## config.mk

```make
export PLATFORM = ihp-sg13g2
export DESIGN_NAME = and_share_arbiter
export DESIGN_NICKNAME = d
export VERILOG_FILES = /design/src/rtl/and_share_arbiter.sv
export SDC_FILE = /design/constraint.sdc
export NUM_CORES = 1
export LEC_CHECK = 0
export BUFFER_PORTS_ARGS = -buffer_cell sg13g2_buf_2
export CORE_MARGIN = 30
export CORE_UTILIZATION = 29
export CTS_CLUSTER_SIZE = 4
export DETAILED_ROUTE_END_ITERATION = 6
export SLEW_MARGIN = 20
export SYNTH_ARGS = -nofsm -noshare
export SYNTH_HDL_FRONTEND = slang
export SYNTH_SLANG_ARGS = --single-unit
```

## constraint.sdc

```tcl
create_clock -name clk -period 1.1 [get_ports clk]
set_input_delay 0.055 -clock clk [delete_from_list [all_inputs] [get_ports clk]]
set_output_delay 0.055 -clock clk [all_outputs]
set_load 0.005 [all_outputs]
```

## src/rtl/and_share_arbiter.sv

```systemverilog
// and_share_arbiter: round-robin grant of one registered AND-reduce
// unit among N requesters, with optional locked bursts.
module and_share_arbiter #(
  parameter int N = 3,
  parameter int W = 3,
  parameter int MAX_BURST = 4,
  localparam int IW = $clog2(N)
) (
  input  logic           clk,
  input  logic           rst_n,
  input  logic [N-1:0]   req,
  input  logic [N-1:0]   lock,
  input  logic [N*W-1:0] op,
  output logic [N-1:0]   gnt,
  output logic           res_valid,
  output logic [IW-1:0]  res_id,
  output logic           res_and
);

  localparam int CW = $clog2(MAX_BURST + 1);
  localparam bit CAN_LOCK = (MAX_BURST > 1);

  typedef enum logic {ARB, LOCK} state_t;

  state_t        state;
  logic [IW-1:0] ptr;
  logic [IW-1:0] owner;
  logic [CW-1:0] cnt;

  logic [W-1:0]  opv [N];
  logic [IW-1:0] win;
  logic [IW-1:0] idx;
  logic [IW-1:0] nxt;
  logic [CW-1:0] cnt_inc;
  logic          hit;
  logic          win_and;
  int            j;

  for (genvar i = 0; i < N; i++) begin : g_op
    assign opv[i] = op[i*W +: W];
  end

  // Winner search; forced idle while reset is held.
  always_comb begin
    gnt = '0;
    win = '0;
    idx = '0;
    hit = 1'b0;
    j   = 0;
    if (rst_n) begin
      if (state == LOCK) begin
        if (req[owner]) begin
          gnt[owner] = 1'b1;
          win        = owner;
          hit        = 1'b1;
        end
      end else begin
        for (int k = 0; k < N; k++) begin
          j = int'(ptr) + k;
          if (j >= N) j = j - N;
          idx = IW'(j);
          if (!hit && req[idx]) begin
            hit      = 1'b1;
            win      = idx;
            gnt[idx] = 1'b1;
          end
        end
      end
    end
  end

  assign win_and = &opv[win];
  assign nxt     = (win == IW'(N - 1)) ? '0 : win + 1'b1;
  assign cnt_inc = cnt + 1'b1;

  always_ff @(posedge clk) begin
    if (!rst_n) begin
      state     <= ARB;
      ptr       <= '0;
      owner     <= '0;
      cnt       <= '0;
      res_valid <= 1'b0;
      res_id    <= '0;
      res_and   <= 1'b0;
    end else begin
      res_valid <= hit;
      if (hit) begin
        res_id  <= win;
        res_and <= win_and;
      end
      case (state)
        ARB: begin
          if (hit) begin
            ptr <= nxt;
            if (lock[win] && CAN_LOCK) begin
              state <= LOCK;
              owner <= win;
              cnt   <= CW'(1);
            end
          end
        end
        LOCK: begin
          // ptr already points past owner, so it is left alone here
          if (!hit) begin
            state <= ARB;
          end else begin
            cnt <= cnt_inc;
            if (!lock[owner] || cnt_inc == CW'(MAX_BURST))
              state <= ARB;
          end
        end
        default: state <= ARB;
      endcase
    end
  end

endmodule

```

# After elaboration in Yosys (flattened, before gate mapping)
# Index checks and enable logic that the tools add are counted.
# totals
reg_bits	12
in_bits	17
output_inout_bits	7
# op_classes
addsub	7
order_cmp	13
eq_ne	5
mux	68
bitwise	4
n_reduce_logical	14
# op_table
op	count
2-to-1 mux 3 bit	15
2-to-1 mux 2 bit	16
2-to-1 mux 1 bit	24
less-than comparator 2 x 3 -> 1 bit, second input constant	5
binary-select mux 1 bit (select 2 bit)	6
AND reduction 3 bit	3
demux 1 bit (select 2 bit)	4
>= comparator 2 x 1 -> 1 bit, second input constant	4
binary-select mux 3 bit (select 2 bit)	1
>= comparator 3 x 2 -> 1 bit, second input constant	2
logical AND 1 bit	6
bitwise OR 3 bit	2
case mux 3 bit (2 select lines)	1
subtractor 2 bit, second input constant	3
inequality test 2 bit, second input constant	2
adder 2 x 1 -> 3 bit, second input constant	1
adder 2 x 2 -> 3 bit, second input constant	1
adder 3 x 1 -> 3 bit, second input constant	1
equality test 3 bit, second input constant	1
>= comparator 3 bit, second input constant	1
logical NOT 1 bit	3
inverter 2 -> 3 bit	1
adder 2 x 1 -> 2 bit, second input constant	1
equality test 2 bit, second input constant	1
other kinds (6)	6

# Longest topological paths before layout
# Gate-level depths: netlist of run 1.
# depth
word_depth	24
depth_mapped	8

# Worst setup path after synthesis of run 1
# No wires, ideal clock.
# synth_path
kind	reg2reg
from	register ptr[1]
to	register cnt[0]
setup_ns	0.139
arrival_ns	0.988
path_slack_ns	-0.027
stages_incl_launch_ff	7
path_buffers	0
period_less_slack_ns	1.127
path_cell_list	dfrbpq_1 a21o_1 a221oi_1 nor2_2 mux2_2 o21ai_1 a221oi_1
# synth_between
elab_chain_cells	23
elab_cells_between_ends	47
cone_classes	5 x add/sub; 3 x order compare; 3 x eq/ne; 31 x mux; 5 x reduce/logical
# synth_lines
item	line	rtl
from (decl)	26	logic [IW-1:0] ptr;
from (signal assigned)	94	ptr <= nxt;
subtractor 2 bit or >= comparator 2 bit (tied branches)	60	if (j >= N) j = j - N;
2-to-1 mux 2 bit	60	
2-to-1 mux 2 bit	51	if (state == LOCK) begin
2-to-1 mux 2 bit	50	if (rst_n) begin
binary-select mux 1 bit (select 2 bit)	62	if (!hit && req[idx]) begin
2-to-1 mux 1 bit (implied by the code)	62	
2-to-1 mux 1 bit	62	
2-to-1 mux 1 bit	51	
(+7 left out)	--	
logical AND 1 bit	62	
2-to-1 mux 2 bit	62	
2-to-1 mux 2 bit	51	
2-to-1 mux 2 bit	50	
binary-select mux 1 bit (select 2 bit)	95	if (lock[win] && CAN_LOCK) begin
2-to-1 mux 1 bit (implied by the code)	95	
inequality test 2 bit (no source line)	--	
AND reduction 3 bit (no source line) *	--	
to (signal assigned)	107	cnt <= cnt_inc;
to (decl)	28	logic [CW-1:0] cnt;
# Mark *: on every way between the ends. The rest lies on a longest branch, timed or not. The select of a mux whose other input is x is not followed.
# A chain may end at the register's enable or synchronous reset.

# Final worst setup path of run 1
# layout_path
from	register state
to	register cnt[0]
# layout_between
elab_chain_cells	6
elab_cells_between_ends	12
cone_classes	3 x eq/ne; 7 x mux; 1 x bitwise; 1 x reduce/logical
# layout_lines
item	line	rtl
from (decl)	25	state_t state;
from (signal assigned)	78	state <= ARB;
from (signal assigned)	96	state <= LOCK;
from (signal assigned)	105	state <= ARB;
2-to-1 mux 2 bit	51	
2-to-1 mux 2 bit	50	
binary-select mux 1 bit (select 2 bit)	95	
2-to-1 mux 1 bit (implied by the code)	95	
inequality test 2 bit (no source line)	--	
AND reduction 3 bit (no source line)	--	
# Several ways; a longest one is shown, not always the timed one. The select of a mux whose other input is x is not followed.

==> results of run 1 <==
## power breakdown
| group | switching, mW | internal [mW] |
|---|---|---|
| clock network | 0.0961 | 0.111 |
| logic | 0.180 | 0.189 |
| registers | 0.0215 | 0.653 |
## cell usage in the layout, fill, tap and decap left out
cell | netlist | layout
nand2b_2 | 1 | 1
a21oi_1 | 11 | 10
and3_1 | 1 | 1
a221oi_1 | 4 | 4
nand4_1 | 1 | 1
buf_8 | 2 | 2
a21oi_2 | 0 | 1
inv_1 | 5 | 5
tiehi | 1 | 12
nand3b_1 | 2 | 2
nand3_1 | 6 | 6
buf_1 | 2 | 35
mux2_1 | 2 | 2
and2_1 | 4 | 4
and4_1 | 2 | 2
a22oi_1 | 1 | 1
buf_2 | 1 | 27
nor2b_1 | 3 | 3
nand2_1 | 10 | 10
a21o_1 | 3 | 3
nor2_2 | 1 | 2
dfrbpq_2 | 0 | 3
buf_4 | 1 | 3
nor2_1 | 6 | 5
or3_1 | 1 | 1
or2_1 | 4 | 4
o21ai_1 | 13 | 13
nor3_1 | 4 | 4
nand2b_1 | 7 | 7
mux2_2 | 3 | 3
dfrbpq_1 | 12 | 9
## cell type report
| cell class | count | area share, % |
|---|---|---|
| clock buffer | 4 | 2.30 |
| inverter | 5 | 1.23 |
| multi-input combinational | 90 | 41.4 |
| sequential | 12 | 26.8 |
| tie | 12 | 3.93 |
| timing repair buffer | 63 | 24.3 |
## registers in the layout, summed over array words and instances (netlist names)
| signal | flops |
|---|---|
| cnt | 3 |
| owner | 2 |
| ptr | 2 |
| res_and | 1 |
| res_id | 2 |
| res_valid | 1 |
| state | 1 |
## tightest hold or removal path, cell delays in order
cell	delay, ns
buf_2	0.10
o21ai_1	0.05
a21oi_1	0.03
## what timing repair did
item | 4_1_cts | 5_1_grt
setup buffers | 9 | 4
hold buffers | 0 | 0
setup endpoints to repair | 7 | 10
hold endpoints to repair | 0 | 0
pin swaps | 10 | 3
gates resized for setup | 4 | 4
## worst paths after layout
| check | slack [ns] | end | depth (start not counted) | from |
|---|---|---|---|---|
| hold / removal | 0.1 | res_and | 3 | rst_n |
| hold reg to reg | 0.31 | res_id[0] | 2 | res_id[0] |
| setup reg to reg | -0.09 | cnt[0] | 7 | state |
| setup / recovery | -0.09 | cnt[0] | 7 | state |
## metal layers
layer / GRT usage [%] / vias up / part of all wire (%)
Metal4: 0 / 0 / 3.5
Metal1: - / 545 / -
Metal5: 0 / - / 0
Metal2: 7.59 / 456 / 49
Metal3: 5.58 / 36 / 48
## per-stage QoR
| stage | hold WS, ns | instance area [um2] | util [%] |
|---|---|---|---|
| after floorplan | 0.175 | 1700 | - |
| after global placement | 0.270 | 2040 | 38.5 |
| after detailed placement | 0.281 | 2040 | 38.5 |
| after CTS | 0.0906 | 2170 | 40.8 |
| after global routing | 0.0990 | 2210 | 41.7 |
| final | 0.0990 | 2210 | 41.7 |
## cells by family after synthesis
kind of cell,Yosys count
and+or+nand+nor,53
AOI/OAI and AO/OA,32
DFF,12
buffers and inverters,11
muxes,5
other,1
==> flow_metrics.py, run 1 <==
metrics = {
    "floorplan": {
        "pin_count": 24,
        "core_area_um2": 5310,
        "die_x_um": 135,
        "std_cell_rows": 19,
        "fp.dieArea_um2": 18100,
        "tapCellCount": 0,
        "start_util_pct": 30.4,
        "die_h_um": 135,
    },
    "sta": {
        "setup_viol": 8,
        "fin_crit_ns": 1.19,
        "setup_tns_ns": -0.384,
        "fin_crit_sh_pct": 108,
        "rsz0062_at_grt": "true",
        "fmax_ghz": 0.841,
        "finalHoldViolations": 0,
        "fin_ws_ns": -0.0895,
        "drv_fanout": 0,
        "maxSlewViolCount": 0,
        "finClkSkew_ns": 0.00173,
        "slew_headroom_pct": 92.3,
        "tightest_slew_ns": 0.192,
    },
    "clock_tree": {
        "cts_sinks": 12,
        "cts_made_buffers": 3,
        "clk_pin_slew_ns": 0.05,
        "cts.path.max_buffers": 2,
        "root_buffer": "buf_4",
        "htreeDepth": 1,
        "cts_tree": "done",
        "clk_latency_ns": 0.17,
    },
    "finish": {
        "nets": 204,
        "fill_cells": 354,
        "seqCellArea_um2": 593,
        "multi_input_comb_area_um2": 916,
        "stdcell_count": 186,
        "syn2layout_area_growth_pct": 37.1,
        "antennaDiodeCount": 0,
        "drive_above_1_share_pct": 22.6,
    },
    "setup_path": {
        "crit_path_max_incr_delay_ns": 0.20,
        "cp_common_cell": "a221oi_1",
        "cp.required_ns": 1.13,
        "critPathArrivalTime_ns": 1.22,
        "crit_chain": "buf_2 -> nand2b_1 -> a221oi_1 -> nor2_2 -> mux2_2 -> o21ai_1 -> a221oi_1",
        "worstPathMaxFanout": 5,
        "critPathBufInv": 1,
        "slowest_stage": "dfrbpq_2",
        "end_kind": "flip-flop",
        "critical_path_class": "flip-flop to flip-flop",
        "path_delay_family": "compound AO/OA/AOI/OAI gates",
        "start_kind": "flip-flop",
    },
    "route": {
        "drc_errors": 0,
        "wire_per_inst_um": 23.1,
        "routed-via-count": 1037,
        "avgViaCountPerCell": 5.58,
        "dr.pass1.iters": 4,
        "dr_wl_metal3_um": 2050,
        "drt-initial-drc-count": 26,
        "wirelength_um": 4290,
        "ant_nets": 0,
        "routedLengthmetal2_um": 2090,
        "wl_metal4_um": 152,
    },
    "yosys": {
        "synth_xor_area_share_pct": 0,
        "ys_top_cells_by_area": "dfrbpq_1 (36%), o21ai_1 (7.3%), a21oi_1 (6.2%), nand2_1 (4.5%), nand2b_1 (3.9%)",
        "synthFlopType": "dfrbpq_1",
        "yosysSeqAreaShare_pct": 36.4,
        "ys_ff_latch": 12,
        "netlist_area_um2": 1610,
        "synth_compound_area_share_pct": 20.1,
        "synthTopCellsByCount": "o21ai_1 (13), dfrbpq_1 (12), a21oi_1 (11)",
        "netlist_instances": 114,
        "ys_warn_count": 1,
        "synth_comb_area_leader": "simple AND/OR/NAND/NOR gates",
        "synthMuxAreaShare_pct": 5.96,
        "synth_top_area_share_pct": 36.4,
        "synth-simple-area-share_pct": 30.1,
        "syn_area_per_cell_um2": 14.2,
        "ys_types": 29,
        "yosys.cell_count.top_type": "o21ai_1",
        "synth_top_area_cell": "dfrbpq_1",
    },
    "pwr": {
        "power_mw": 1.25,
        "ir_drop_mv": 3.75,
        "leakagePower_nw": 200,
        "powerDensity_nw_per_um2": 565,
    },
    "min_path": {
        "hold_path_class": "primary input to flip-flop",
    },
    "global_routing": {
        "gr-total-overflow": 0,
        "grt_max_degree": 9,
        "grt_pass1_wl_um": 6470,
        "grtUsageTotal_pct": 3.24,
        "grt_antenna_before_repair": 0,
        "grt_pass1_vias": 1021,
    },
    "place": {
        "preCtsSetupSlack_ns": -0.0978,
        "io_buffers": 23,
        "gp_congestion": 0.564,
        "dp.cells": 170,
        "hpwl_um": 3330,
    },
    "run_status": {
        "violations": "negative setup slack",
        "outcome": "complete, but fails checks",
    },
    "run": {
        "maxCapViolCount": 0,
    },
}
Note: power is estimated with default switching activity, not from simulation.
==> inputs of run 2 (changes only) <==
- PLACE_DENSITY: not set -> 0.47
- RECOVER_POWER: not set -> 50
==> run 2 against run 1 <==
Effect of this change: the flow still finishes with violations (negative setup slack); cell count up 1.6%; global-route usage about the same; non-clock buffer count up 3; clock power up 3%; via count down 2.1%; maximum frequency up 1.2%; core utilization up 0.79 points; sequential power up 1%; count of clock-buffer cells in the layout unchanged; first-iteration DRC count up 120%; wire length down 3.3%.
==> flow_metrics.py, run 2 (synthesis gave the netlist of run 1 again) <==
metrics = {
    "sta": {
        "finalHoldViolations": 0,
        "setup_tns_ns": -0.396,
        "setup_viol": 8,
        "maxSlewViolCount": 0,
        "rsz0062_at_grt": "true",
        "fmax_ghz": 0.851,
        "slew_headroom_pct": 92.4,
        "tightest_slew_ns": 0.191,
        "finClkSkew_ns": 0.00152,
        "fin_ws_ns": -0.0749,
        "fin_crit_ns": 1.17,
        "drv_fanout": 0,
        "fin_crit_sh_pct": 107,
    },
    "floorplan": {
        "start_util_pct": 30.4,
        "fp.dieArea_um2": 18100,
        "std_cell_rows": 19,
        "pin_count": 24,
        "tapCellCount": 0,
        "die_h_um": 135,
        "core_area_um2": 5310,
        "die_x_um": 135,
    },
    "min_path": {
        "hold_path_class": "primary input to flip-flop",
        "hold_start": "rst_n",
    },
    "pwr": {
        "combinationalPowerShare_pct": 29.2,
        "switching_power_mw": 0.305,
        "ir_drop_mv": 3.83,
        "powerDensity_nw_per_um2": 560,
        "p_sw_share_pct": 24.1,
        "leakagePower_nw": 197,
        "clkPwrFrac_pct": 17.0,
        "p_int_mw": 0.959,
        "power.share.sequential_pct": 53.9,
    },
    "finish": {
        "nets": 207,
        "final_cell_mix": "buf_1 (40), buf_2 (24), o21ai_1 (13)",
        "antennaDiodeCount": 0,
        "stdcell_area_um2": 2260,
        "syn2layout_area_growth_pct": 39.7,
        "drive_above_1_share_pct": 23.8,
        "regMostFlops": "cnt",
        "fill_cells": 359,
        "final_common_cell": "buf_1",
        "largest_reg_flops": 3,
    },
    "run": {
        "maxCapViolCount": 0,
    },
    "setup_path": {
        "worstPathMaxFanout": 5,
        "r2r-start": "ptr[1]",
        "start_kind": "flip-flop",
        "cp.required_ns": 1.15,
        "startpoint": "ptr[1]",
        "end_kind": "flip-flop",
        "critical_path_class": "flip-flop to flip-flop",
        "critPathArrivalTime_ns": 1.22,
    },
    "clock_tree": {
        "htreeDepth": 1,
        "cts_made_buffers": 3,
        "ctsHoldBuffers": 0,
        "cts_tree": "done",
        "clk_latency_ns": 0.17,
        "cts_sinks": 12,
        "clk_pin_slew_ns": 0.05,
        "root_buffer": "buf_4",
        "cts.path.max_buffers": 2,
    },
    "route": {
        "wl_metal4_um": 98,
        "dr_wl_metal3_um": 1990,
        "drc_errors": 0,
        "drt-initial-drc-count": 57,
        "dr.pass1.iters": 4,
        "avgViaCountPerCell": 5.37,
        "wirelength_um": 4150,
        "routedLengthmetal2_um": 2060,
        "ant_nets": 0,
        "routed-via-count": 1015,
        "wire_per_inst_um": 22.0,
    },
    "global_routing": {
        "grt_pass1_vias": 1067,
        "gr-total-overflow": 0,
        "grt_max_degree": 9,
        "grtUsageTotal_pct": 3.22,
        "grt_antenna_before_repair": 0,
        "grt_pass1_wl_um": 6530,
    },
    "run_status": {
        "outcome": "complete, but fails checks",
        "violations": "negative setup slack",
    },
    "place": {
        "gp_congestion": 0.545,
        "hpwl_um": 3220,
        "placed_area_um2": 2070,
        "io_buffers": 23,
    },
}
==> run 2: worst max-delay path, stage by stage (launching register included) <==
cell and delay (ns):
dfrbpq_2 0.20, a21o_1 0.12, a221oi_1 0.19, nor2_2 0.11, mux2_2 0.19, buf_1 0.08
or3_1 0.12, o21ai_1 0.04
==> run 2: through the flow <==
stage	setup WS [ns]	power, mW	hold slack [ns]	std cells	utilization [%]
2_1_floorplan	-0.00326	0.870	0.175	125	-
3_3_place_gp	-0.0786	1.01	0.248	174	39.0
3_5_place_dp	-0.0790	1.00	0.253	174	39.0
4_1_cts	-0.0681	1.24	0.0685	182	40.7
5_1_grt	-0.163	1.33	0.0817	189	42.5
6_report	-0.0749	1.26	0.0833	189	42.5
==> run 2: what timing repair did <==
item | CTS | global route
setup buffers | 4 | 8
gates cloned | 0 | 0
endpoints found under the setup margin | 10 | 12
pin swaps | 5 | 12
gates resized for setup | 5 | 12
==> run 2: final cells by class <==
cell class	instances	area (um2)	share of cell area [%]
Clock buffer	4	50.8	2.25
Tie cell	12	87.1	3.86
Timing Repair Buffer	66	562	24.9
Multi-Input combinational cell	90	931	41.3
Sequential cell	12	597	26.5
Inverter	5	27.2	1.21
==> run 2: power by group through the flow <==
stage / registers, mW / clock network (mW) / logic, mW
2_1_floorplan: 0.678 / 0 / 0.192
3_3_place_gp: 0.684 / 0 / 0.321
3_5_place_dp: 0.685 / 0 / 0.318
4_1_cts: 0.677 / 0.230 / 0.331
5_1_grt: 0.684 / 0.241 / 0.407
6_report: 0.681 / 0.214 / 0.369
==> run 2: path summary, 6_finish.rpt <==
kind                             endpoint  slack, ns  cells past startpoint
worst max-delay path               cnt[2]      -0.07                      7
worst min-delay path              res_and       0.08                      3
worst max register to register     cnt[2]      -0.07                      7
worst min register to register  res_id[0]       0.31                      2
==> run 2: metal layers <==
metal	up-vias	GRT usage (%)	part of all wire, %
Metal3	15	5.28	48
Metal5	-	0	0
Metal4	0	0.0509	2.4
Metal1	549	-	-
Metal2	451	7.84	50
